**src/rtl/risc_pkg.sv**
```systemverilog
// Shared definitions for the instruction issue path: opcode constants,
// the issue FSM state encoding and a helper that extracts an opcode.
package risc_pkg;

    localparam logic [3:0] OP_LOAD   = 4'b0000;
    localparam logic [3:0] OP_STORE  = 4'b0001;
    localparam logic [3:0] OP_ADD    = 4'b0010;
    localparam logic [3:0] OP_SUB    = 4'b0011;
    localparam logic [3:0] OP_AND    = 4'b0100;
    localparam logic [3:0] OP_OR     = 4'b0101;
    localparam logic [3:0] OP_BRANCH = 4'b0110;
    localparam logic [3:0] OP_MINALL = 4'b0111;

    typedef enum logic [1:0] {
        ST_IDLE  = 2'd0,
        ST_ISSUE = 2'd1,
        ST_EXEC  = 2'd2
    } issue_state_t;

    function automatic logic [3:0] opcode_of(input logic [15:0] word);
        return word[15:12];
    endfunction

endpackage

```
**src/rtl/ins_fifo.sv**
```systemverilog
// Instruction FIFO: DEPTH x 16-bit storage, wrapping read/write pointers
// and an occupancy counter. Flush empties the queue in one cycle.
module ins_fifo #(
    parameter int DEPTH = 4
) (
    input  logic                     clock,
    input  logic                     reset,
    input  logic                     push,
    input  logic                     pop,
    input  logic                     flush,
    input  logic [15:0]              wdata,
    output logic [15:0]              rdata,
    output logic                     full,
    output logic [$clog2(DEPTH):0]   level
);

    localparam int AW = $clog2(DEPTH);
    localparam int LW = AW + 1;

    logic [15:0]   mem_q [DEPTH];
    logic [AW-1:0] wr_ptr_q;
    logic [AW-1:0] rd_ptr_q;
    logic [LW-1:0] count_q;

    // Storage write; pointers alone define which entries are valid.
    always_ff @(posedge clock) begin
        if (push) begin
            mem_q[wr_ptr_q] <= wdata;
        end
    end

    // Pointer and occupancy bookkeeping; pointers wrap modulo DEPTH.
    always_ff @(posedge clock) begin
        if (reset || flush) begin
            wr_ptr_q <= '0;
            rd_ptr_q <= '0;
            count_q  <= '0;
        end else begin
            if (push) wr_ptr_q <= wr_ptr_q + AW'(1);
            if (pop)  rd_ptr_q <= rd_ptr_q + AW'(1);
            case ({push, pop})
                2'b10:   count_q <= count_q + LW'(1);
                2'b01:   count_q <= count_q - LW'(1);
                default: count_q <= count_q;
            endcase
        end
    end

    assign rdata = mem_q[rd_ptr_q];
    assign full  = (count_q == LW'(DEPTH));
    assign level = count_q;

endmodule

```
**src/rtl/ins_issue_ctrl.sv**
```systemverilog
// Instruction issue controller: queues instruction words and hands them to
// the core one at a time (IDLE -> ISSUE -> EXEC). A flush (taken branch)
// drops queued words but never the one in flight.
// Optional watchdog on EXEC enabled by macro INS_WDOG_EN.
//
// Handshake: a word is accepted on a cycle where in_valid && in_ready;
// in_ready = !full && !flush, with no same-cycle pass-through when full.
module ins_issue_ctrl
    import risc_pkg::*;
#(
    parameter int         DEPTH    = 4,
    parameter logic [7:0] WDOG_MAX = 8'd255
) (
    input  logic                   clock,
    input  logic                   reset,
    input  logic                   in_valid,
    input  logic [15:0]            in_word,
    output logic                   in_ready,
    input  logic                   core_wait,
    input  logic                   flush,
    output logic                   new_ins,
    output logic [3:0]             ins,
    output logic [15:0]            ins_word,
    output logic [$clog2(DEPTH):0] level,
    output logic                   busy,
    output logic                   wdog_err,
    output issue_state_t           dbg_state
);

    issue_state_t state_q;
    logic         new_ins_q;
    logic [15:0]  ins_word_q;
    logic         busy_q;
    logic         seen_low_q;
    logic         fifo_full;
    logic [15:0]  head_word;
    logic         push;
    logic         issue;

    assign in_ready = !fifo_full && !flush;
    assign push     = in_valid && in_ready;
    assign issue    = (state_q == ST_IDLE) && (level != '0) && core_wait && !flush;

    ins_fifo #(.DEPTH(DEPTH)) u_fifo (
        .clock (clock),
        .reset (reset),
        .push  (push),
        .pop   (issue),
        .flush (flush),
        .wdata (in_word),
        .rdata (head_word),
        .full  (fifo_full),
        .level (level)
    );

`ifdef INS_WDOG_EN
    logic [7:0] wdog_cnt_q;
    logic       wdog_err_q;
`else
    logic [7:0] unused_wdog_max;
    assign unused_wdog_max = WDOG_MAX;
`endif

    // Issue FSM with registered strobe/word/busy outputs (and watchdog).
    always_ff @(posedge clock) begin
        if (reset) begin
            state_q    <= ST_IDLE;
            new_ins_q  <= 1'b0;
            ins_word_q <= '0;
            busy_q     <= 1'b0;
            seen_low_q <= 1'b0;
`ifdef INS_WDOG_EN
            wdog_cnt_q <= '0;
            wdog_err_q <= 1'b0;
`endif
        end else begin
            new_ins_q <= 1'b0;
            case (state_q)
                ST_IDLE: begin
                    if (issue) begin
                        state_q    <= ST_ISSUE;
                        new_ins_q  <= 1'b1;
                        ins_word_q <= head_word;
                        busy_q     <= 1'b1;
                    end
                end
                ST_ISSUE: begin
                    state_q    <= ST_EXEC;
                    seen_low_q <= 1'b0;
`ifdef INS_WDOG_EN
                    wdog_cnt_q <= '0;
`endif
                end
                ST_EXEC: begin
                    // Done only once core_wait has dropped and come back.
                    if (core_wait && seen_low_q) begin
                        state_q <= ST_IDLE;
                        busy_q  <= 1'b0;
                    end else begin
                        if (!core_wait) seen_low_q <= 1'b1;
`ifdef INS_WDOG_EN
                        wdog_cnt_q <= wdog_cnt_q + 8'd1;
                        if (wdog_cnt_q + 8'd1 == WDOG_MAX) begin
                            wdog_err_q <= 1'b1;
                            state_q    <= ST_IDLE;
                            busy_q     <= 1'b0;
                        end
`endif
                    end
                end
                default: begin
                    state_q <= ST_IDLE;
                    busy_q  <= 1'b0;
                end
            endcase
        end
    end

    assign new_ins   = new_ins_q;
    assign ins_word  = ins_word_q;
    assign ins       = opcode_of(ins_word_q);
    assign busy      = busy_q;
    assign dbg_state = state_q;
`ifdef INS_WDOG_EN
    assign wdog_err  = wdog_err_q;
`else
    assign wdog_err  = 1'b0;
`endif

endmodule

```
**config.mk**
```make
export PLATFORM = asap7
export DESIGN_NAME = ins_issue_ctrl
export DESIGN_NICKNAME = d
export VERILOG_FILES = /design/src/rtl/risc_pkg.sv /design/src/rtl/ins_fifo.sv /design/src/rtl/ins_issue_ctrl.sv
export SDC_FILE = /design/constraint.sdc
export NUM_CORES = 1
export LEC_CHECK = 0
export BUFFER_PORTS_ARGS = -buffer_cell BUFx2_ASAP7_75t_R
export CAP_MARGIN = 20
export CORE_ASPECT_RATIO = 0.6
export CORE_UTILIZATION = 35
export CORNER = BC
export CTS_CLUSTER_DIAMETER = 30
export DETAILED_ROUTE_END_ITERATION = 10
export GPL_ROUTABILITY_DRIVEN = 0
export PLACE_DENSITY = 0.58
export SETUP_SLACK_MARGIN = 30.0
export SLEW_MARGIN = 30
export SYNTH_ARGS = -nofsm -noshare
export SYNTH_HDL_FRONTEND = slang
export SYNTH_SLANG_ARGS = --single-unit
```
**constraint.sdc**
```tcl
# times in ps, capacitances in fF
create_clock -name clock -period 180 [get_ports clock]
set_input_delay 54 -clock clock [delete_from_list [all_inputs] [get_ports clock]]
set_output_delay 54 -clock clock [all_outputs]
set_load 1 [all_outputs]
```
==> results of run 1 <==
## cells in the mapped netlist
| library cell | n |
|---|---|
| INVx1 | 59 |
| OR2x2 | 5 |
| AND3x1 | 15 |
| BUFx6f | 3 |
| AO21x1 | 65 |
| AOI21x1 | 1 |
| OA211x2 | 33 |
| XNOR2x2 | 4 |
| NAND2x1 | 55 |
| OR4x1 | 2 |
| AND3x4 | 3 |
| OR5x1 | 1 |
| TIELOx1 | 1 |
| AO221x1 | 1 |
| OA21x2 | 2 |
| BUFx2 | 25 |
| AND5x1 | 1 |
| AND2x2 | 5 |
| NAND3x1 | 1 |
| OAI21x1 | 15 |
| AND4x1 | 20 |
| NOR2x1 | 44 |
| DFFHQNx1 | 92 |
| BUFx3 | 10 |
| OR3x1 | 14 |
## power by group through the flow
stage | Clock (mW) | Sequential, mW | Combinational [mW]
finish | 0.656 | 0.976 | 0.323
global route | 0.685 | 0.981 | 0.337
CTS | 0.661 | 0.972 | 0.313
detailed placement | 0 | 0.995 | 0.271
global placement | 0 | 0.994 | 0.269
floorplan | 0 | 0.990 | 0.231
## path summary, 6_finish.rpt
check / end / cells past startpoint
setup reg to reg: u_fifo.level[0]$_SDFFE_PP0P_ / 8
setup / recovery: u_fifo.level[0]$_SDFFE_PP0P_ / 8
hold / removal: seen_low_q$_SDFFE_PP0P_ / 2
hold reg to reg: u_fifo.mem_q[2][8]$_DFFE_PP_ / 1
## layout make-up
type / instances / area share
clock buffer: 15 / 0.0324
inverter: 59 / 0.0337
multi-input combinational: 289 / 0.388
sequential: 92 / 0.333
tap: 74 / 0.0268
tie: 1 / 0.000543
timing repair buffer: 133 / 0.185
## metal layers
metal  up-vias  track usage  wire (um)
M1        1787            -          -
M2        2362        0.186        603
M3         253        0.125        559
M4          26       0.0273        129
M5           0       0.0107         21
M6           0            0          0
M7           -            0          0
## timing repair
action,4_1_cts,5_1_grt
pin swaps,17,10
gates cloned,13,0
resized for setup,102,16
setup buffers,30,4
endpoints found under the setup margin,115,118
hold endpoints to repair,0,0
## cells in the final DEF (no fill, tap or decap), types with 10 or more instances in the layout
master,n
AND3x1,15
AND4x1,20
AO21x1,65
BUFx12f,12
BUFx2,24
BUFx3,72
BUFx4,10
BUFx6f,24
DFFHQNx1,91
INVx1,54
NAND2x1,42
NAND2x2,13
NOR2x2,36
OA211x2,33
OAI21x1,15
OR3x1,14
## logic make-up (layout without fill, tap and decap cells)
| logic type | count (synthesis) | in the layout | synth area share |
|---|---|---|---|
| xor gates and xnor gates | 4 | 4 | 0.0106 |
| and+or+nand+nor | 166 | 168 | 0.254 |
| DFF | 92 | 92 | 0.445 |
| other | 1 | 1 | 0.000725 |
| AOI/OAI and AO/OA | 117 | 117 | 0.195 |
| buffers and inverters | 97 | 207 | 0.0948 |
## critical path, stage by stage (launching register included)
cell and delay [ps]:
DFFHQNx1 43, BUFx3 19, BUFx6f 12, AND3x1 10, OR5x1 33, BUFx6f 19, XNOR2x2 22, XNOR2x2 20
AND2x2 14
## through the flow
stage | util | total power [mW] | setup TNS [ps]
2_1_floorplan | - | 1.22 | -15.4
3_3_place_gp | 0.405 | 1.26 | -1017
3_5_place_dp | 0.405 | 1.27 | -1017
4_1_cts | 0.469 | 1.95 | -350
5_1_grt | 0.477 | 2.00 | -498
6_report | 0.477 | 1.95 | -368
## flip-flops by register name (all words and copies together), names as in the netlist
register / count
seen_low_q: 1
u_fifo.rd_ptr_q: 2
ins_word: 16
u_fifo.level: 3
new_ins: 1
u_fifo.mem_q: 64
busy: 1
dbg_state: 2
u_fifo.wr_ptr_q: 2
==> impl_results.md, run 1 <==
* Status: complete, but fails checks
* Failing checks: setup timing
* CP Capture Type: register
* First-pass GRT wire length at around 2100 um
* Area leader, netlist: DFFHQNx1
* Sequential area share after synthesis at 0.445
* I/O pins at 50
* Core Footprint at roughly 170 sq um
* Routed WL at around 1300 um
* P_int at 1.48 mW
* R2R Setup Slk at -21 ps
* Layout cell share with drive strength beyond 1 at 0.438
* Num Clock Sinks at 92
* Skew-Pair Late Insertion Delay at roughly 48 ps
* Number of global-route vias before repair at 4096
* Root Buffer: BUFx4
* Distinct cells, synth at 25
* DR vias at 4428
* Final cell count without fillers at roughly 660
* CP Launch Type: register
* Largest net degree at the start of global routing at 29
* Final Cycle Share at 1.12
* CP arrival at between 200 and 250 ps
* Fillers at slightly above 800
* Area contributors post-synth: DFFHQNx1 44%, AO21x1 9.4%, NAND2x1 8.0%, NOR2x1 6.4%, OA211x2 6.4%
* Setup ws final at -21.2 ps
* P_leak at 62.7 nW
* Switching Power at 0.472 mW
* CTS tree: done
* Final Hold Fails at 0
* Clk pin slew, worst setup/hold paths at 21 ps
* Wire length per cell at around 2 um
* Share of the synthesized area in the top cell type at 0.445
* Pre-CTS setup slack at -22.0 ps
* Peak supply drop at between 6000 and 7000 uV
* Mapped Area at just over 60 sq um
* ANT nets after route at 0
* PwrDens at 24300 nW/um^2
* FF+latch area at 26.8 sq um
* Area Overhead vs Synth at 33.6%
* Total GRT Usage at 0.0712
* Max-cap violations at 0
* Initial Util at 0.357
* Worst Setup SP: u_fifo.level[1]$_SDFFE_PP0P_
* Post-Syn Nets at 498
* TritonCTS Buffers at 9
* Nets at between 600 and 700
* Logic pwr share at 0.165
* Synth warn at 1
* Max Buffers Root-to-Sink at 2
* R2R Path Start: u_fifo.level[1]$_SDFFE_PP0P_
* Dpl hpwl at approximately 850 um
* Rel. slew slack at 0.750
* Die area at approximately 230 sq um
* Fin Hold WS at ~16 ps
* Worst Skew at ~3.1 ps
* Seq pwr share at 0.499
* Slew Viols, Final at 0
* Final Instance Area at roughly 81 sq um
* Hold wc startpoint: reset
* DP Area at 68.4 sq um
* Actual slew at the worst max-slew pin at roughly 80 ps
* Final Setup Violations at 27
* Seq cells post-synth at a little over 90
* Post-Syn Instances at ~480
* RSZ-0062 raised after global routing: yes
* DRC viols at 0
* Post-CTS Hold Fix Bufs at 0
* Grt total ovfl at 0
* Clk network pwr share at 0.336
* Initial DRC Count at 62
* Sw frac at 0.242
* H-tree depth at 3
* Die height at between 10 and 15 um
* Required time at the worst-slack endpoint at approximately 220 ps
* Multi-input logic area at 31.3 sq um
* CP max FO at 5
* Vias/cell at around 6.7
* Chip width at around 19 um
* HP Class: input port to register
* ANT cells at 0
* Syn Area/Cell at ~0.13 sq um
* Final worst path period need at between 200 and 250 ps
* Rows at 37
* Placed Instances at 601
* Critical path class: register to register
* Peak Freq at between 4000 and 5000 MHz
* Input/output buffers at between 40 and 50
* TritonRoute pass-1 iters at 4
Note: power is estimated with default switching activity, not from simulation.
==> run 2: changes to the inputs <==
- CTS_BUF_LIST: default -> BUFx8_ASAP7_75t_R
- RECOVER_POWER: default -> 50
==> run 2 against run 1 <==
The run still ends with setup timing unresolved. Worst setup slack gained 7.3 ps. Power is 6.7% lower. Register-to-register slack better by 7 ps. Hold slack gained 8.0 ps. Clock power decreased by 21%. Maximum frequency rose by 3.7%. First-iteration DRC count is 65% higher. Utilization is 0.26 points lower. Combinational power barely moved. Die area stayed put. Via count is 0.43% higher. Final cell count rose by 0.30%. Critical endpoint is now in_ready. Largest cell class unchanged. Largest power group unchanged. Highest routed layer unchanged.
==> impl_results.md, run 2 (synthesized netlist as in run 1, its figures left out) <==
* Fillers at approximately 840
* Initial DRC Count at a little over 100
* ANT cells at 0
* HP Class: input port to register
* Nets at a little over 600
* CP cell instances: NAND2x1 > BUFx3 > OA21x2 > BUFx3
* I/O pins at 50
* Rel. slew slack at 0.752
* TritonRoute pass-1 iters at 4
* CP arrival at 140 ps
* R2R Path Start: u_fifo.level[1]$_SDFFE_PP0P_
* M3 Routed Length at between 500 and 600 um
* First-pass GRT wire length at roughly 2100 um
* Biggest register: u_fifo.mem_q
* Power Total at 1.82 mW
* Dpl hpwl at approximately 850 um
* Max Buffers Root-to-Sink at 2
* Post-CTS Hold Fix Bufs at 0
* RSZ-0062 raised after global routing: yes
* Grt total ovfl at 0
* TritonCTS Buffers at 9
* Wire length per cell at approximately 2 um
* Die height at roughly 12 um
* CP Capture Type: primary output
* FF+latch area at 26.8 sq um
* Status: complete, but fails checks
* Routed WL at between 1000 and 1500 um
* Most used cell, CP: BUFx3
* Critical path class: register to primary output
* Most common cell after layout, fill and taps aside: DFFHQNx1
* Input/output buffers at 48
* Largest net degree at the start of global routing at 29
* Layout cell share with drive strength beyond 1 at 0.437
* Kind of cell adding the most delay to the critical path: flip-flops
* Number of global-route vias before repair at about 4100
* Max-cap violations at 0
* Final Instance Area at roughly 80 sq um
* DP Area at 68.4 sq um
* Worst Setup SP: u_fifo.level[1]$_SDFFE_PP0P_
* R2R Setup Slk at -14 ps
* Critical path buffers and inverters at 2
* Chip width at around 19 um
* Total GRT Usage at 0.0702
* Initial Util at 0.357
* H-tree depth at 3
* Slowest stage delay, CP at around 45 ps
* DR vias at between 4000 and 5000
* Slew Viols, Final at 0
* PwrDens at roughly 23000 nW/um^2
* Final worst path period need at between 150 and 200 ps
* Peak Freq at between 5000 and 6000 MHz
* CP max FO at 3
* Required time at the worst-slack endpoint at 126 ps
* Worst R2R End: u_fifo.level[0]$_SDFFE_PP0P_
* Fin Hold WS at around 24 ps
* Worst hold endpoint: seen_low_q$_SDFFE_PP0P_
* Setup ws final at -13.9 ps
* Clk pin slew, worst setup/hold paths at 14 ps
* Area Overhead vs Synth at 32.8%
* Largest register FFs at 64
* P_leak at between 60 and 70 nW
* Slowest library cell on the worst path: DFFHQNx1
* M4 wire len at between 100 and 150 um
* Num Clock Sinks at between 90 and 100
* Final Setup Violations at 37
* Multi-input logic area at just over 30 sq um
* Hold path cells at 2
* Failing checks: setup timing
* Commonest cells after routing, fill and taps aside: 91 x DFFHQNx1, 65 x AO21x1, 56 x INVx1, 49 x BUFx3, 43 x NAND2x1
* ANT nets after route at 0
* Final Cycle Share at 1.08
* Rows at 37
* Root Buffer: BUFx8
* Final Hold Fails at 0
* Hold wc startpoint: reset
* Worst reg2reg path depth at 7
* Die area at ~230 sq um
* Setup Total Neg Slack at -167 ps
* DRT M2 WL at between 600 and 700 um
* CTS tree: done
* Skew-Pair Late Insertion Delay at around 43 ps
* Actual slew at the worst max-slew pin at 79.3 ps
* Final design utilization at 0.474
* Vias/cell at roughly 6.7
* CP Launch Type: register
* Peak supply drop at between 6000 and 7000 uV
* Worst Skew at around 3 ps
* Core Footprint at 169 sq um
* DRC viols at 0
[run 2: cell types whose count changed in the layout (fill, tap and decap cells not counted), moves of 2 or more]
| cell | before | now |
|---|---|---|
| BUFx3 | 72 | 49 |
| INVx4 | 1 | 4 |
| BUFx24 | 3 | 0 |
| BUFx4 | 10 | 0 |
| BUFx6f | 24 | 30 |
| INVx1 | 54 | 56 |
| BUFx8 | 0 | 9 |
| INVx2 | 2 | 4 |
| BUFx2 | 24 | 42 |
[run 2: timing repair]
action | CTS | global route
endpoints found under the setup margin | 115 | 118
setup buffers | 28 | 9
cloned | 11 | 1
pin swaps | 19 | 10
resized for setup | 100 | 25
[run 2: layer usage]
layer,track usage,vias to the layer above,part of all wire
M7,0,-,0
M2,0.184,2406,0.46
M5,0.0128,0,0.017
M1,-,1789,-
M6,0,0,0
M4,0.0258,28,0.094
M3,0.122,224,0.42
[run 2: worst max path at each step]
stage / endpoint / cells after the start
floorplan: u_fifo.level[0]$_SDFFE_PP0P_ / 7
global placement: u_fifo.wr_ptr_q[1]$_SDFFE_PP0P_ / 6
detailed placement: u_fifo.wr_ptr_q[1]$_SDFFE_PP0P_ / 6
CTS: in_ready / 4
global route: u_fifo.level[0]$_SDFFE_PP0P_ / 7
finish: in_ready / 4
[run 2: per-stage QoR]
| stage | instances | setup slack [ps] |
|---|---|---|
| finish | 665 | -13.9 |
| global route | 665 | -18.9 |
| CTS | 655 | -15.9 |
| detailed placement | 601 | -22.0 |
| global placement | 601 | -21.6 |
| floorplan | 477 | -1.94 |
[run 2: cell type report]
class | count | area share
Clock buffer | 9 | 0.0197
Clock inverter | 6 | 0.00510
Inverter | 59 | 0.0337
Multi-Input combinational cell | 288 | 0.387
Sequential cell | 92 | 0.335
Tap cell | 74 | 0.0269
Tie cell | 1 | 0.000546
Timing Repair Buffer | 136 | 0.192
[run 2: worst reg2reg max path: stages, from the launching register on]
cell and delay [ps]:
DFFHQNx1 45, BUFx3 19, AND3x1 12, OR5x1 35, BUFx6f 20, XNOR2x2 24, XNOR2x2 20, AND2x2 14
[run 2: power breakdown]
group	total, mW	internal, mW	switching (mW)
clock	0.517	0.241	0.276
combinational	0.325	0.201	0.124
sequential	0.982	0.897	0.0842
==> run 3: changes to the inputs <==
- PLACE_DENSITY: 0.58 -> 0.56
- clock period: 180 -> 217 ps (I/O delays scaled with it)
==> run 3 against run 2 <==
Worst setup slack improved by 24 ps. Sequential power fell by 19%. Register-to-register slack gained 23 ps. Non-clock buffer count is 48 lower. Sequential cell count stayed put. Clock power fell by 7.7%. Highest routed layer unchanged. Power down 19%. Combinational power shrank 35%. The run now ends clean. Clock skew increased by 0.11 ps. Sequential share of layout area up 5.1 points. First-iteration DRC count fell by 7.8%.
==> impl_results.md, run 3 (synthesized netlist as in run 1, its figures left out) <==
* FF+latch area at approximately 27 sq um
* Final Cycle Share at 0.955
* Initial DRC Count at 94
* I/O pins at 50
* Die area at between 200 and 250 sq um
* Vias/cell at between 6 and 7
* Status: completed
* RSZ-0062 raised after global routing: yes
* Multi-input logic area at 27.7 sq um
* Commonest cells after routing, fill and taps aside: 92 x DFFHQNx1, 65 x AO21x1, 57 x BUFx2, 54 x INVx1, 54 x NAND2x1
* Placed Instances at between 500 and 600
* CP max FO at 11
* Total GRT Usage at 0.0629
* Final worst path period need at slightly above 200 ps
* Peak Freq at 4820 MHz
* TritonRoute pass-1 iters at 4
* Worst Skew at between 3 and 4 ps
* P_leak at approximately 46 nW
* DRC viols at 0
* Peak supply drop at slightly below 5000 uV
* Fin Hold WS at 34.7 ps
* Max Buffers Root-to-Sink at 2
* Number of global-route vias before repair at roughly 4000
* H-tree depth at 3
* Dpl hpwl at 808 um
* Root Buffer: BUFx8
* Wire length per cell at roughly 2.0 um
* Largest register FFs at 64
* Nets at 561
* Core Footprint at around 170 sq um
* Biggest register: u_fifo.mem_q
* Initial Util at 0.357
* Fillers at between 800 and 900
* Final cell count without fillers at 619
* Final Setup Violations at 0
* Clk pin slew, worst setup/hold paths at 15 ps
* DR vias at 4248
* Worst reg2reg path depth at 7
* R2R Path Start: u_fifo.level[1]$_SDFFE_PP0P_
* Actual slew at the worst max-slew pin at between 100 and 150 ps
* Max-cap violations at 0
* Grt total ovfl at 0
* Chip width at about 19 um
* ANT cells at 0
* Rel. slew slack at 0.672
* Layout cell share with drive strength beyond 1 at 0.294
* CP Launch Type: register
* First-pass GRT wire length at between 1500 and 2000 um
* Most common cell after layout, fill and taps aside: DFFHQNx1
* Worst R2R End: u_fifo.mem_q[0][6]$_DFFE_PP_
* Final Hold Fails at 0
* CP Capture Type: register
* Worst Setup SP: u_fifo.level[1]$_SDFFE_PP0P_
* Worst hold endpoint: seen_low_q$_SDFFE_PP0P_
* Setup ws final at ~9.7 ps
* Largest net degree at the start of global routing at 43
* CTS tree: done
* Routed WL at approximately 1200 um
* Rows at 37
* Pre-CTS setup slack at -3.74 ps
* Input/output buffers at between 40 and 50
* Area Overhead vs Synth at 15.3%
* Num Clock Sinks at 92
* ANT nets after route at 0
* Hold path cells at 2
* HP Class: input port to register
* CP arrival at 239 ps
* R2R Setup Slk at 10 ps
* Hold wc startpoint: reset
* PwrDens at roughly 21000 nW/um^2
* Post-CTS Hold Fix Bufs at 0
* Skew-Pair Late Insertion Delay at 43 ps
* Required time at the worst-slack endpoint at 249 ps
* Critical path class: register to register
* Slew Viols, Final at 0
* TritonCTS Buffers at 9
* Die height at between 10 and 15 um
==> run 3: changes by cell type in the layout (fill, tap and decap cells not counted), moves of 3 or more <==
cell     before  now
BUFx12f      13    0
INVx3         1    4
NOR2x1        8   44
NAND2x1      43   54
NAND2x2      12    1
NOR2x2       36    0
BUFx6f       30    5
AND3x1       15   18
BUFx2        42   57
BUFx3        49   26
INVx4         4    1
==> run 3: critical path: stages, from the launching register on <==
cell,delay [ps]
DFFHQNx1,39
BUFx2,22
NAND2x2,9
OA211x2,28
AND3x1,36
BUFx2,38
NAND2x1,13
OAI21x1,7
==> run 3: cell type report <==
class	count	share of cell area
Tie cell	1	0.000629
Tap cell	74	0.0310
Multi-Input combinational cell	289	0.399
Timing Repair Buffer	88	0.103
Clock inverter	7	0.0191
Clock buffer	9	0.0226
Inverter	59	0.0388
Sequential cell	92	0.386
==> run 3: metrics by stage <==
stage	util	setup TNS, ps	cell area [sq um]	power, mW
after global routing	0.412	0	69.5	1.52
after CTS	0.411	0	69.4	1.49
final	0.412	0	69.5	1.48
after floorplan	-	0	61.1	0.991
after detailed placement	0.389	-25.7	65.7	1.03
after global placement	0.389	-7.16	65.7	1.03
==> run 3: repair_timing <==
action	4_1_cts	5_1_grt
setup endpoints to repair	22	23
pin swaps	2	4
gates resized for setup	12	4
hold endpoints to repair	0	0
gates cloned	0	2
setup buffers	6	7
==> run 3: how the worst max path moves through the flow <==
| stage | to | slack, ps |
|---|---|---|
| 3_5_place_dp | ins_word[7]$_SDFFE_PP0P_ | -4 |
| 2_1_floorplan | u_fifo.level[0]$_SDFFE_PP0P_ | 30 |
| 3_3_place_gp | ins_word[5]$_SDFFE_PP0P_ | -2 |
| 4_1_cts | in_ready | 11 |
| 5_1_grt | u_fifo.mem_q[0][14]$_DFFE_PP_ | 7 |
| 6_report | u_fifo.mem_q[0][6]$_DFFE_PP_ | 10 |
==> run 3: per-layer routing <==
| layer | wire [um] | part of all wire | GRT usage | up-vias |
|---|---|---|---|---|
| M1 | - | - | - | 1702 |
| M2 | 565 | 0.46 | 0.154 | 2329 |
| M3 | 540 | 0.44 | 0.118 | 183 |
| M4 | 87 | 0.071 | 0.0221 | 34 |
| M5 | 24 | 0.020 | 0.0139 | 0 |
| M6 | 0 | 0 | 0 | 0 |
| M7 | 0 | 0 | 0 | - |
==> run 3: report_power, final <==
group          internal (mW)  switching (mW)
Sequential             0.743          0.0532
Clock                  0.214           0.263
Combinational          0.122          0.0887
Total                   1.08           0.404
